**src/rtl/map_collision_scanner_if.sv**
```systemverilog
// rtl/map_collision_scanner_if.sv - move request and collision result bundle for map_collision_scanner
interface map_collision_scanner_if #(
  parameter int N_ENT = 16
);
  localparam int IW = $clog2(N_ENT);

  logic          start;
  logic [9:0]    box_x0;
  logic [9:0]    box_x1;
  logic [8:0]    box_y0;
  logic [8:0]    box_y1;
  logic [8:0]    foot_y_cur;
  logic [8:0]    foot_y_next;
  logic [9:0]    lead_x_cur;
  logic [9:0]    lead_x_next;
  logic          dir_left;

  logic          busy;
  logic          done;
  logic          land_hit;
  logic [8:0]    land_y;
  logic [IW-1:0] land_idx;
  logic          wall_hit;
  logic [9:0]    wall_x;
  logic [IW-1:0] wall_idx;

  modport master (
    output start, box_x0, box_x1, box_y0, box_y1,
           foot_y_cur, foot_y_next, lead_x_cur, lead_x_next, dir_left,
    input  busy, done, land_hit, land_y, land_idx, wall_hit, wall_x, wall_idx
  );

  modport slave (
    input  start, box_x0, box_x1, box_y0, box_y1,
           foot_y_cur, foot_y_next, lead_x_cur, lead_x_next, dir_left,
    output busy, done, land_hit, land_y, land_idx, wall_hit, wall_x, wall_idx
  );
endinterface

```
**src/rtl/map_collision_scanner.sv**
```systemverilog
// rtl/map_collision_scanner.sv - sequential ground/fence crossing search over packed level geometry
module map_collision_scanner #(
  parameter int N_ENT = 16
) (
  input  logic        Clk,
  input  logic        Reset,
  input  logic [28:0] info_ground [N_ENT],
  input  logic [28:0] info_fence  [N_ENT],
  map_collision_scanner_if.slave bus
);
  localparam int IW = $clog2(N_ENT);
  localparam logic [IW-1:0] LAST_IDX = IW'(N_ENT - 1);

  typedef enum logic [1:0] {
    IDLE,
    SCAN,
    DONE
  } state_t;

  state_t        state;
  logic [IW-1:0] idx;

  logic [9:0]    bx0, bx1;
  logic [8:0]    by0, by1;
  logic [8:0]    fyc, fyn;
  logic [9:0]    lxc, lxn;
  logic          dl;

  logic          acc_land_hit;
  logic [8:0]    acc_land_y;
  logic [IW-1:0] acc_land_idx;
  logic          acc_wall_hit;
  logic [9:0]    acc_wall_x;
  logic [IW-1:0] acc_wall_idx;

  logic          busy_q, done_q;
  logic          land_hit_q, wall_hit_q;
  logic [8:0]    land_y_q;
  logic [9:0]    wall_x_q;
  logic [IW-1:0] land_idx_q, wall_idx_q;

  logic [28:0]   g_ent, f_ent;
  logic [9:0]    g_x, g_len;
  logic [8:0]    g_y;
  logic [10:0]   g_end;
  logic          g_match, g_take;
  logic [8:0]    f_y;
  logic [9:0]    f_x, f_len, f_end;
  logic          f_span, f_match, f_take;

  logic          nxt_land_hit, nxt_wall_hit;
  logic [8:0]    nxt_land_y;
  logic [9:0]    nxt_wall_x;
  logic [IW-1:0] nxt_land_idx, nxt_wall_idx;

  // Map entries are static, so the current pair is read straight from the live inputs.
  always_comb begin
    g_ent   = info_ground[idx];
    g_x     = g_ent[9:0];
    g_y     = g_ent[18:10];
    g_len   = g_ent[28:19];
    g_end   = {1'b0, g_x} + {1'b0, g_len};
    g_match = (g_len != 10'd0) &&
              (bx1 >= g_x) &&
              ({1'b0, bx0} <= g_end) &&
              (fyc <= g_y) && (g_y <= fyn);
    g_take  = g_match && (!acc_land_hit || (g_y < acc_land_y));

    f_ent   = info_fence[idx];
    f_y     = f_ent[8:0];
    f_x     = f_ent[18:9];
    f_len   = f_ent[28:19];
    f_end   = {1'b0, f_y} + f_len;
    f_span  = dl ? ((lxn <= f_x) && (f_x <= lxc))
                 : ((lxc <= f_x) && (f_x <= lxn));
    f_match = (f_len != 10'd0) &&
              (by1 >= f_y) &&
              ({1'b0, by0} <= f_end) &&
              (lxc != lxn) && f_span;
    // The nearest fence in the direction of travel wins; ties keep the earlier index.
    f_take  = f_match && (!acc_wall_hit ||
                          (dl ? (f_x > acc_wall_x) : (f_x < acc_wall_x)));

    nxt_land_hit = acc_land_hit;
    nxt_land_y   = acc_land_y;
    nxt_land_idx = acc_land_idx;
    if (g_take) begin
      nxt_land_hit = 1'b1;
      nxt_land_y   = g_y;
      nxt_land_idx = idx;
    end

    nxt_wall_hit = acc_wall_hit;
    nxt_wall_x   = acc_wall_x;
    nxt_wall_idx = acc_wall_idx;
    if (f_take) begin
      nxt_wall_hit = 1'b1;
      nxt_wall_x   = f_x;
      nxt_wall_idx = idx;
    end
  end

  always_ff @(posedge Clk or negedge Reset) begin
    if (!Reset) begin
      state        <= IDLE;
      idx          <= '0;
      bx0          <= '0;
      bx1          <= '0;
      by0          <= '0;
      by1          <= '0;
      fyc          <= '0;
      fyn          <= '0;
      lxc          <= '0;
      lxn          <= '0;
      dl           <= 1'b0;
      acc_land_hit <= 1'b0;
      acc_land_y   <= '0;
      acc_land_idx <= '0;
      acc_wall_hit <= 1'b0;
      acc_wall_x   <= '0;
      acc_wall_idx <= '0;
      busy_q       <= 1'b0;
      done_q       <= 1'b0;
      land_hit_q   <= 1'b0;
      land_y_q     <= '0;
      land_idx_q   <= '0;
      wall_hit_q   <= 1'b0;
      wall_x_q     <= '0;
      wall_idx_q   <= '0;
    end else begin
      case (state)
        IDLE: begin
          done_q <= 1'b0;
          if (bus.start) begin
            bx0          <= bus.box_x0;
            bx1          <= bus.box_x1;
            by0          <= bus.box_y0;
            by1          <= bus.box_y1;
            fyc          <= bus.foot_y_cur;
            fyn          <= bus.foot_y_next;
            lxc          <= bus.lead_x_cur;
            lxn          <= bus.lead_x_next;
            dl           <= bus.dir_left;
            idx          <= '0;
            acc_land_hit <= 1'b0;
            acc_land_y   <= '0;
            acc_land_idx <= '0;
            acc_wall_hit <= 1'b0;
            acc_wall_x   <= '0;
            acc_wall_idx <= '0;
            busy_q       <= 1'b1;
            state        <= SCAN;
          end
        end
        SCAN: begin
          acc_land_hit <= nxt_land_hit;
          acc_land_y   <= nxt_land_y;
          acc_land_idx <= nxt_land_idx;
          acc_wall_hit <= nxt_wall_hit;
          acc_wall_x   <= nxt_wall_x;
          acc_wall_idx <= nxt_wall_idx;
          idx          <= idx + IW'(1);
          if (idx == LAST_IDX) begin
            // Results include the final entry, so load from the next-state values.
            land_hit_q <= nxt_land_hit;
            land_y_q   <= nxt_land_y;
            land_idx_q <= nxt_land_idx;
            wall_hit_q <= nxt_wall_hit;
            wall_x_q   <= nxt_wall_x;
            wall_idx_q <= nxt_wall_idx;
            busy_q     <= 1'b0;
            done_q     <= 1'b1;
            state      <= DONE;
          end
        end
        DONE: begin
          done_q <= 1'b0;
          state  <= IDLE;
        end
        default: begin
          busy_q <= 1'b0;
          done_q <= 1'b0;
          state  <= IDLE;
        end
      endcase
    end
  end

  assign bus.busy     = busy_q;
  assign bus.done     = done_q;
  assign bus.land_hit = land_hit_q;
  assign bus.land_y   = land_y_q;
  assign bus.land_idx = land_idx_q;
  assign bus.wall_hit = wall_hit_q;
  assign bus.wall_x   = wall_x_q;
  assign bus.wall_idx = wall_idx_q;
endmodule

```
**src/flat_wrapper.sv**
```systemverilog
// flat-port wrapper written by rule: the top's interface ports become plain ports
module map_collision_scanner_flat 
#(
  parameter int N_ENT = 16
)
  (Clk, Reset, info_ground, info_fence, bus_start, bus_box_x0, bus_box_x1, bus_box_y0, bus_box_y1, bus_foot_y_cur, bus_foot_y_next, bus_lead_x_cur, bus_lead_x_next, bus_dir_left, bus_busy, bus_done, bus_land_hit, bus_land_y, bus_land_idx, bus_wall_hit, bus_wall_x, bus_wall_idx);
  map_collision_scanner_if #(.N_ENT(N_ENT)) bus_i ();
  input  logic Clk;
  input  logic Reset;
  input  logic [28:0] info_ground[N_ENT];
  input  logic [28:0] info_fence[N_ENT];
  input wire logic [$bits(bus_i.start)-1:0] bus_start;
  input wire logic [$bits(bus_i.box_x0)-1:0] bus_box_x0;
  input wire logic [$bits(bus_i.box_x1)-1:0] bus_box_x1;
  input wire logic [$bits(bus_i.box_y0)-1:0] bus_box_y0;
  input wire logic [$bits(bus_i.box_y1)-1:0] bus_box_y1;
  input wire logic [$bits(bus_i.foot_y_cur)-1:0] bus_foot_y_cur;
  input wire logic [$bits(bus_i.foot_y_next)-1:0] bus_foot_y_next;
  input wire logic [$bits(bus_i.lead_x_cur)-1:0] bus_lead_x_cur;
  input wire logic [$bits(bus_i.lead_x_next)-1:0] bus_lead_x_next;
  input wire logic [$bits(bus_i.dir_left)-1:0] bus_dir_left;
  output wire logic [$bits(bus_i.busy)-1:0] bus_busy;
  output wire logic [$bits(bus_i.done)-1:0] bus_done;
  output wire logic [$bits(bus_i.land_hit)-1:0] bus_land_hit;
  output wire logic [$bits(bus_i.land_y)-1:0] bus_land_y;
  output wire logic [$bits(bus_i.land_idx)-1:0] bus_land_idx;
  output wire logic [$bits(bus_i.wall_hit)-1:0] bus_wall_hit;
  output wire logic [$bits(bus_i.wall_x)-1:0] bus_wall_x;
  output wire logic [$bits(bus_i.wall_idx)-1:0] bus_wall_idx;
  assign bus_i.start = bus_start;
  assign bus_i.box_x0 = bus_box_x0;
  assign bus_i.box_x1 = bus_box_x1;
  assign bus_i.box_y0 = bus_box_y0;
  assign bus_i.box_y1 = bus_box_y1;
  assign bus_i.foot_y_cur = bus_foot_y_cur;
  assign bus_i.foot_y_next = bus_foot_y_next;
  assign bus_i.lead_x_cur = bus_lead_x_cur;
  assign bus_i.lead_x_next = bus_lead_x_next;
  assign bus_i.dir_left = bus_dir_left;
  assign bus_busy = bus_i.busy;
  assign bus_done = bus_i.done;
  assign bus_land_hit = bus_i.land_hit;
  assign bus_land_y = bus_i.land_y;
  assign bus_land_idx = bus_i.land_idx;
  assign bus_wall_hit = bus_i.wall_hit;
  assign bus_wall_x = bus_i.wall_x;
  assign bus_wall_idx = bus_i.wall_idx;
  map_collision_scanner #(.N_ENT(N_ENT)) u_core (.Clk(Clk), .Reset(Reset), .info_ground(info_ground), .info_fence(info_fence), .bus(bus_i));
endmodule
```
**config.mk**
```make
export PLATFORM = asap7
export DESIGN_NAME = map_collision_scanner_flat
export DESIGN_NICKNAME = d
export VERILOG_FILES = /design/src/rtl/map_collision_scanner_if.sv /design/src/rtl/map_collision_scanner.sv /design/src/flat_wrapper.sv
export SDC_FILE = /design/constraint.sdc
export NUM_CORES = 1
export LEC_CHECK = 0
export ABC_AREA = 0
export ABC_CLOCK_PERIOD_IN_PS = 1960
export BUFFER_PORTS_ARGS = -buffer_cell BUFx2_ASAP7_75t_R
export CORE_AREA = 2.5 2.5 33.3 33.5
export CORNER = WC
export DETAILED_ROUTE_END_ITERATION = 8
export DIE_AREA = 0 0 35.8 36
export SLEW_MARGIN = 20
export SYNTH_ARGS = -nofsm -noshare
export SYNTH_HDL_FRONTEND = slang
export SYNTH_SLANG_ARGS = --single-unit
```
**constraint.sdc**
```tcl
# times in ps, capacitances in fF
create_clock -name Clk -period 1960 [get_ports Clk]
set_clock_uncertainty 5 [all_clocks]
set_input_delay 196 -clock Clk [delete_from_list [all_inputs] [get_ports Clk]]
set_output_delay 196 -clock Clk [all_outputs]
set_load 0.5 [all_outputs]
```
==> flow_summary.ini, run 1 <==
[outcome]
outcome = completed

[setup_path]
cp-start-kind = register
reg2reg_from = u_core.idx[0]
arrival_ps = 1458
worstPathRequired_ps = 2027
crit_end = u_core.acc_land_y[1]
r2r-end = u_core.acc_land_y[1]
cp-startpoint = u_core.idx[0]
r2r_cells = 20
critPathKind = register to register
crit_fanout = 106
end_kind = register
r2r_slack_ps = 569

[global_route]
first_global_vias = 28530
grt_max_degree = 107
grt_pass1_wl_um = 21990
grtUsageTotal_pct = 14.85
gr-total-overflow = 0

[synthesis]
syn_inst = 2891
synth_ff_type = DFFASRHQNx1
ys_ff_latch = 143
synth_top_cell_area_share_pct = 17.14
syn-mean-instance-area_um2 = 0.1094
yosysMostFrequentCell = AO21x1
yosysTopAreaCell = DFFASRHQNx1
yosysSeqAreaShare_pct = 17.14
synth-warning-count = 1
async_reset_ff_share_pct = 100.0
synth_area_leaders = DFFASRHQNx1, OA211x2, AO21x1
ys_types = 49
synth_common_cells = AO21x1, INVx1, NAND2x1
netlist_area_um2 = 316.3

[floorplanning]
die_w_um = 35.80
initial_core_util_pct = 33.44
die-height_um = 36
coreArea_um2 = 945.7
dieArea_um2 = 1289
io_pins = 1039
rows = 114

[final_layout]
diodes = 0
final_area_um2 = 399.8
layout-drive-gt1-share_pct = 50.18
final_nets = 4883
area_growth_pct = 26.40

[timing]
clock.fmax_mhz = 718.8
fin_setup_tns_ps = 0
grt_setup_unrepaired = false
finalSetupViolCount = 0
hold_violations = 0
layout_worst_path_cycle_share_pct = 70.98
holdWs_ps = 79.53
fin_crit_ps = 1391
worst-slew-pin-transition_ps = 256.9
slew_headroom_pct = 19.71
slew_violations = 0

[placement]
gp_congestion = 0.6522
dpl_cell_area_um2 = 390.2
port_buffers = 1038
hpwl_um = 14460

[clocking]
clk_pin_slew_ps = 20
cts_buffers = 17
insertion_delay_ps = 116
clock_sinks = 143
post_cts_resized = 0
cts_tree = built
cts-root-buf = BUFx8
post_cts.repair.setup_buffers = 0
cts_buffer_depth = 2
cts_hold_buf = 0
htree_levels = 4

[route]
first_pass_iters = 5
post-route-drc-count = 0
drt-vias-per-instance = 7.953
drt-initial-drc-count = 1119
wire_per_inst_um = 4.052
drtAntennaViolNets = 0
routed_wirelength_um = 16910
vias = 33180

[flow_run]
drv_cap = 0

[worst_hold_path]
worstHoldPathType = register to register
min_from = u_core.acc_land_idx[1]
## routing by layer
layer	vias to the layer above	global-route usage, %	routed length, um
M7	-	0	0
M5	28	10.95	2069
M4	778	13.33	3388
M1	11930	-	-
M6	6	0.2502	30
M3	2986	21.55	5912
M2	17450	29.39	5502
## critical path, cell delays in order (launching register included)
cell and delay, ps:
DFFASRHQNx1 110, BUFx5 110, BUFx6f 121, OR2x2 75
OAI21x1 16, AO221x1 58, OAI22x1 48, INVx1 41
FAx1 64, INVx1 41, AOI22x1 39, AOI22x1 53
OR3x1 56, AND5x1 37, OR5x1 71, AO221x1 55
AO21x1 34, AO33x2 76, AND2x4 61, OA21x2 87
OAI22x1 34
## cell type report
class	instances	area [um2]
fill	5403	546.0
timing repair buffer	1079	81.28
clock buffer	18	5.380
multi-input combinational	2136	226.3
inverter	353	15.66
tie	143	6.255
sequential	143	54.21
clock inverter	14	2.377
tap	286	8.340
## cells in the final DEF (no fill, tap or decap), types with 33 or more instances in the layout
master / netlist / routed
BUFx2: 200 / 1044
AO21x1: 354 / 354
INVx1: 352 / 348
NAND2x1: 311 / 311
OA211x2: 297 / 297
AND2x2: 212 / 212
DFFASRHQNx1: 143 / 143
TIEHIx1: 1 / 143
OR3x1: 139 / 139
NOR2x1: 119 / 119
OR2x2: 107 / 107
OAI21x1: 75 / 75
AO221x1: 59 / 59
OA21x2: 57 / 57
XNOR2x2: 47 / 47
AOI21x1: 43 / 43
MAJx2: 33 / 33
## flip-flops by register name (all words and copies together), names as in the netlist, 9 cells and up
name / cells
u_core.fyc: 9
u_core.lxn: 10
u_core.acc_wall_x: 10
u_core.bx1: 10
u_core.bx0: 10
u_core.by1: 9
u_core.lxc: 10
u_core.by0: 9
u_core.fyn: 9
u_core.bus.wall_x: 10
u_core.acc_land_y: 9
u_core.bus.land_y: 9
## logic make-up (layout without fill, tap and decap cells)
kind of cell,Yosys count,after routing,share of synthesized area (%)
buffers and inverters,611,1464,11.30
other,1,143,0.01383
xor gates and xnor gates,57,57,2.891
and+or+nand+nor,974,974,27.70
AOI/OAI and AO/OA,1070,1070,39.45
adders and majority gates,35,35,1.498
DFF,143,143,17.14
## how the worst min path moves through the flow
stage                             end  slack [ps]  cells after the start
2_1_floorplan    u_core.bus.land_y[5]          75                      1
3_3_place_gp     u_core.acc_land_y[0]          80                      1
3_5_place_dp     u_core.acc_land_y[0]          79                      1
4_1_cts          u_core.acc_land_y[0]          80                      1
5_1_grt                 u_core.bx0[1]          77                      1
6_report       u_core.acc_land_idx[1]          80                      1
## per-stage QoR
| stage | util [%] | std cells | setup slack (ps) |
|---|---|---|---|
| 3_5_place_dp | 41.25 | 4133 | 599.8 |
| 6_report | 42.27 | 4172 | 568.8 |
| 2_1_floorplan | - | 3033 | 842.1 |
| 4_1_cts | 42.07 | 4165 | 595.5 |
| 3_3_place_gp | 41.25 | 4133 | 610.9 |
| 5_1_grt | 42.27 | 4172 | 536.8 |
Power of run 1 is not shown: default switching activity piles up to over one toggle a cycle in this logic, so the estimate is an artifact.
==> inputs of run 2 (changes only) <==
--- a/config.mk
+++ b/config.mk
@@ -6,12 +6,12 @@
 export NUM_CORES = 1
 export LEC_CHECK = 0
 export ABC_AREA = 0
-export ABC_CLOCK_PERIOD_IN_PS = 1960
+export ABC_CLOCK_PERIOD_IN_PS = 1170
 export BUFFER_PORTS_ARGS = -buffer_cell BUFx2_ASAP7_75t_R
-export CORE_AREA = 2.5 2.5 33.3 33.5
+export CORE_AREA = 2.5 2.5 33 33.2
 export CORNER = WC
 export DETAILED_ROUTE_END_ITERATION = 8
-export DIE_AREA = 0 0 35.8 36
+export DIE_AREA = 0 0 35.5 35.7
 export SLEW_MARGIN = 20
 export SYNTH_ARGS = -nofsm -noshare
 export SYNTH_HDL_FRONTEND = slang
==> constraint.sdc (replaced) <==
# times in ps, capacitances in fF
create_clock -name Clk -period 1170 [get_ports Clk]
set_clock_uncertainty 5 [all_clocks]
set_input_delay 117 -clock Clk [delete_from_list [all_inputs] [get_ports Clk]]
set_output_delay 117 -clock Clk [all_outputs]
set_load 0.5 [all_outputs]
==> flow_summary.ini, run 2 (same netlist as run 1, synthesis figures left out) <==
[timing]
fin_setup_tns_ps = 0
grt_setup_unrepaired = false
hold_violations = 0
clock.fmax_mhz = 871.7
worst-slew-pin-transition_ps = 244.7
finalSetupViolCount = 0
slew_headroom_pct = 23.53
slew_violations = 0
holdWs_ps = 3.841
fin_crit_ps = 1147
layout_worst_path_cycle_share_pct = 98.05

[final_layout]
final_nets = 4953
layout_commonest_cell = BUFx2
area_growth_pct = 28.08
layout-drive-gt1-share_pct = 51.19
diodes = 0
layout_common_cells = BUFx2, AO21x1, INVx1
fill_cells = 5352
layoutNonFillerInstCount = 4237

[route]
wl_m3_um = 5753
m2_length_um = 5551
drt-vias-per-instance = 7.927
post-route-drc-count = 0
routed_wirelength_um = 16750
drtAntennaViolNets = 0
vias = 33590
drt-initial-drc-count = 938
first_pass_iters = 4
wire_per_inst_um = 3.954
wl_m4_um = 3251

[setup_path]
cp-start-kind = register
worstPathRequired_ps = 1265
critPathKind = register to register
r2r_cells = 21
end_kind = register
arrival_ps = 1242
crit_fanout = 31

[floorplanning]
dieArea_um2 = 1267
io_pins = 1039
initial_core_util_pct = 34.34
die_w_um = 35.50
coreArea_um2 = 921.0
die-height_um = 35.70
rows = 112

[placement]
port_buffers = 1038
gp_congestion = 0.6558
dp_cells = 4198
hpwl_um = 14630

[clocking]
clk_pin_slew_ps = 21
cts-root-buf = BUFx8
insertion_delay_ps = 116
cts_hold_buf = 0
cts_buffers = 17
cts_buffer_depth = 2
clock_sinks = 143
htree_levels = 4
cts_tree = built

[worst_hold_path]
worstHoldPathType = input pin to async pin

[flow_run]
drv_cap = 0

[global_route]
grt_max_degree = 80
grtUsageTotal_pct = 14.97
gr-total-overflow = 0
grt_pass1_wl_um = 21900
first_global_vias = 28810

[outcome]
outcome = completed
run 2: cell types whose count changed in the layout (fill, tap and decap cells not counted), moves of 2 or more:
| cell | delta |
|---|---|
| BUFx16f | -2 |
| NOR2x2 | +2 |
| BUFx12f | -3 |
| INVx6 | -2 |
| NOR2x1 | -2 |
| CKINVDCx6p67 | -2 |
| INVx5 | +3 |
| BUFx3 | +11 |
| BUFx10 | +2 |
| BUFx2 | +49 |
| BUFx6f | +15 |
run 2: path summary, 6_finish.rpt:
path	start	endpoint	slack (ps)
worst max-delay path	u_core.idx[2]	u_core.bus.land_y[3]	23
worst min-delay path	Reset	u_core.bx0[2]	4
worst max register to register	u_core.idx[2]	u_core.bus.land_y[3]	23
worst min register to register	u_core.bus.land_y[5]	u_core.bus.land_y[5]	77
max in group asynchronous	Reset	u_core.bus.land_y[4]	897
min in group Clk	bus_box_x0[9]	u_core.bx0[9]	27
run 2: worst max-delay path, stage by stage (launching register included):
cell	delay, ps
DFFASRHQNx1	111
BUFx6f	54
AND2x2	74
OA211x2	52
AOI21x1	18
AO31x2	40
NAND2x1	29
FAx1	39
INVx1	36
AOI22x1	28
AOI22x1	51
BUFx2	54
NOR3x1	26
OA31x2	44
OR5x1	70
AO221x1	55
AO21x1	35
AO33x2	75
AND2x4	49
BUFx6f	40
OR3x1	46
OA211x2	54
run 2: metal layers:
metal	vias up	track usage [%]	part of all wire, %
M7	-	0	0
M6	4	0	0.036
M5	18	11.47	13
M4	785	12.34	19
M3	3031	21.64	34
M2	17680	30.34	33
M1	12070	-	-
run 2: per-stage QoR:
| stage | worst slack, ps | cell area (um2) | util [%] |
|---|---|---|---|
| 2_1_floorplan | 52.08 | 322.5 | - |
| 3_3_place_gp | 39.04 | 396.2 | 43.02 |
| 3_5_place_dp | 32.10 | 396.2 | 43.02 |
| 4_1_cts | 23.63 | 403.7 | 43.83 |
| 5_1_grt | 0.3955 | 405.0 | 43.98 |
| 6_report | 22.77 | 405.0 | 43.98 |
run 2: timing repair:
action,in CTS,in global routing
setup buffers,0,5
resized for setup,0,14
setup endpoints to repair,0,33
run 2: cell type report:
| type | count | area, um2 | share of cell area [%] |
|---|---|---|---|
| Multi-Input combinational cell | 2136 | 226.5 | 55.92 |
| Timing Repair Buffer | 1149 | 86.71 | 21.41 |
| Sequential cell | 143 | 54.21 | 13.38 |
| Inverter | 353 | 15.66 | 3.866 |
| Tap cell | 281 | 8.194 | 2.023 |
| Tie cell | 143 | 6.255 | 1.544 |
| Clock buffer | 20 | 5.657 | 1.397 |
| Clock inverter | 12 | 1.852 | 0.4571 |
Power of run 2 is left out for the same reason.
==> inputs of run 3 (changes only) <==
--- a/config.mk
+++ b/config.mk
@@ -5,13 +5,15 @@
 export SDC_FILE = /design/constraint.sdc
 export NUM_CORES = 1
 export LEC_CHECK = 0
-export ABC_AREA = 0
+export ABC_AREA = 1
 export ABC_CLOCK_PERIOD_IN_PS = 1170
 export BUFFER_PORTS_ARGS = -buffer_cell BUFx2_ASAP7_75t_R
-export CORE_AREA = 2.5 2.5 33 33.2
+export CORE_AREA = 2.5 2.5 32.6 32.8
 export CORNER = WC
 export DETAILED_ROUTE_END_ITERATION = 8
-export DIE_AREA = 0 0 35.5 35.7
+export DIE_AREA = 0 0 35.1 35.3
+export GPL_TIMING_DRIVEN = 0
+export PLACE_DENSITY = 0.7
 export SLEW_MARGIN = 20
 export SYNTH_ARGS = -nofsm -noshare
 export SYNTH_HDL_FRONTEND = slang
==> flow_summary.ini, run 3 <==
[setup_path]
r2r_cells = 27
crit_top_cell = OAI21x1
cp-start-kind = register
critPathKind = register to register
r2r_slack_ps = 40
r2r-end = u_core.acc_land_y[5]
crit_fanout = 10
max_stage_delay_ps = 111
arrival_ps = 1204
end_kind = register
reg2reg_from = u_core.idx[0]
worstPathRequired_ps = 1245
slowest_stage = DFFASRHQNx1

[flow_run]
drv_cap = 0

[clocking]
cts_buffer_depth = 2
cts_tree = built
cts-root-buf = BUFx8
cts_buffers = 17
clock_sinks = 143
insertion_delay_ps = 131
htree_levels = 4
cts_hold_buf = 0
clk_pin_slew_ps = 21

[placement]
hpwl_um = 17130
dpl_cell_area_um2 = 451.9
dp_slack_ps = -16.77
port_buffers = 1038
gp_congestion = 0.6911

[synthesis]
netlist_area_um2 = 360.5
yosysMostFrequentCell = OAI21x1
yosysSeqAreaShare_pct = 15.04
yosys.area_share.simple_pct = 29.14
synth_area_leaders = OAI21x1, DFFASRHQNx1, AOI21x1
synth_common_cells = OAI21x1, NAND2x1, NOR2x1
synth-warning-count = 1
synth_compound_area_share_pct = 41.83
ys_ff_latch = 143
synth_top_cell_area_share_pct = 16.24
syn-mean-instance-area_um2 = 0.1121
async_reset_ff_share_pct = 100.0
synth_comb_area_leader = compound AO/OA/AOI/OAI gates
yosysTopAreaCell = OAI21x1
synthAdderAreaFrac_pct = 0.5500
synth_ff_type = DFFASRHQNx1
synth-xor-area-share_pct = 2.184
syn_inst = 3216
ys_types = 44

[final_layout]
diodes = 0
area_growth_pct = 27.89
layout_common_cells = BUFx2, OAI21x1, NAND2x1
final_area_um2 = 461.0
final_nets = 5440
layout-drive-gt1-share_pct = 37.05
layout_commonest_cell = BUFx2
final_util_pct = 51.24

[route]
m2_length_um = 5786
vias = 37130
wl_m3_um = 7946
drt-initial-drc-count = 609
wire_per_inst_um = 4.183
drt-vias-per-instance = 7.865
wl_m4_um = 3579
first_pass_iters = 4
post-route-drc-count = 0
drtAntennaViolNets = 0
routed_wirelength_um = 19750

[global_route]
first_global_vias = 32370
grt_pass1_wl_um = 25290
grt_max_degree = 53
gr-total-overflow = 0
grtUsageTotal_pct = 18.25

[timing]
slew_headroom_pct = 50.72
fin_setup_tns_ps = 0
clock.fmax_mhz = 885.1
grt_setup_unrepaired = true
hold_violations = 0
finalSetupViolCount = 0
fin_crit_ps = 1130
slew_violations = 0
worst-slew-pin-transition_ps = 157.7
setup_slack_ps = 40.19
layout_worst_path_cycle_share_pct = 96.56

[floorplanning]
coreArea_um2 = 899.8
io_pins = 1039
die_w_um = 35.10
initial_core_util_pct = 40.06
rows = 111
dieArea_um2 = 1239
die-height_um = 35.30

[outcome]
outcome = completed

[worst_hold_path]
hold_end = u_core.by0[4]
min_from = bus_box_y0[4]
holdPathStages = 2
worstHoldPathType = input pin to register
==> run 3: repair_timing <==
action	4_1_cts	5_1_grt
resized for setup	1	8
setup buffers	0	11
pin swaps	0	9
setup endpoints to repair	22	43
cloned	0	1
==> run 3: worst max path at each step <==
| stage | to | cells past startpoint | start |
|---|---|---|---|
| detailed placement | u_core.acc_land_idx[0] | 27 | u_core.idx[0] |
| finish | u_core.acc_land_y[5] | 27 | u_core.idx[0] |
| global placement | u_core.acc_land_idx[0] | 27 | u_core.idx[0] |
| global route | u_core.acc_land_y[5] | 27 | u_core.idx[0] |
| CTS | u_core.acc_land_idx[0] | 27 | u_core.idx[0] |
| floorplan | u_core.acc_wall_x[5] | 25 | u_core.idx[1] |
==> run 3: cells by family (layout without fill, tap and decap cells) <==
kind of cell	count (synthesis)	in the layout
buffers and inverters	538	1623
adder cells (fa/ha/maj)	14	14
flip-flops	143	143
AND/OR/NAND/NOR	1147	1147
AO/OA/AOI/OAI	1324	1324
other	1	143
XOR/XNOR	49	49
==> run 3: worst max-delay path, delay by kind of cell (launching register included) <==
family,cells,cell delay [ps]
AOI/OAI and AO/OA,12,379
adders and majority gates,1,42
buffers and inverters,8,313
DFF,1,111
and+or+nand+nor,6,216
==> run 3: metrics by stage <==
stage | hold WS (ps) | instances
finish | 11.29 | 4721
global route | 2.719 | 4721
detailed placement | 97.16 | 4677
CTS | 6.356 | 4709
global placement | 96.65 | 4674
floorplan | 83.75 | 3358
==> run 3: metal layers <==
metal,GRT usage [%],share of wire (%)
M7,0,0.051
M6,0,0.071
M4,12.85,18
M5,12.51,12
M2,33.87,29
M3,31.81,40
==> run 3: cell type report <==
class                           instances  area [um2]
Inverter                              310       13.78
Fill cell                            5378       438.8
Clock buffer                           21       5.963
Timing Repair Buffer                 1053       78.08
Buffer                                228       27.08
Multi-Input combinational cell       2534       265.8
Sequential cell                       143       54.21
Clock inverter                         11       1.764
Tie cell                              143       6.255
Tap cell                              278       8.106
Power of run 3 is left out for the same reason.
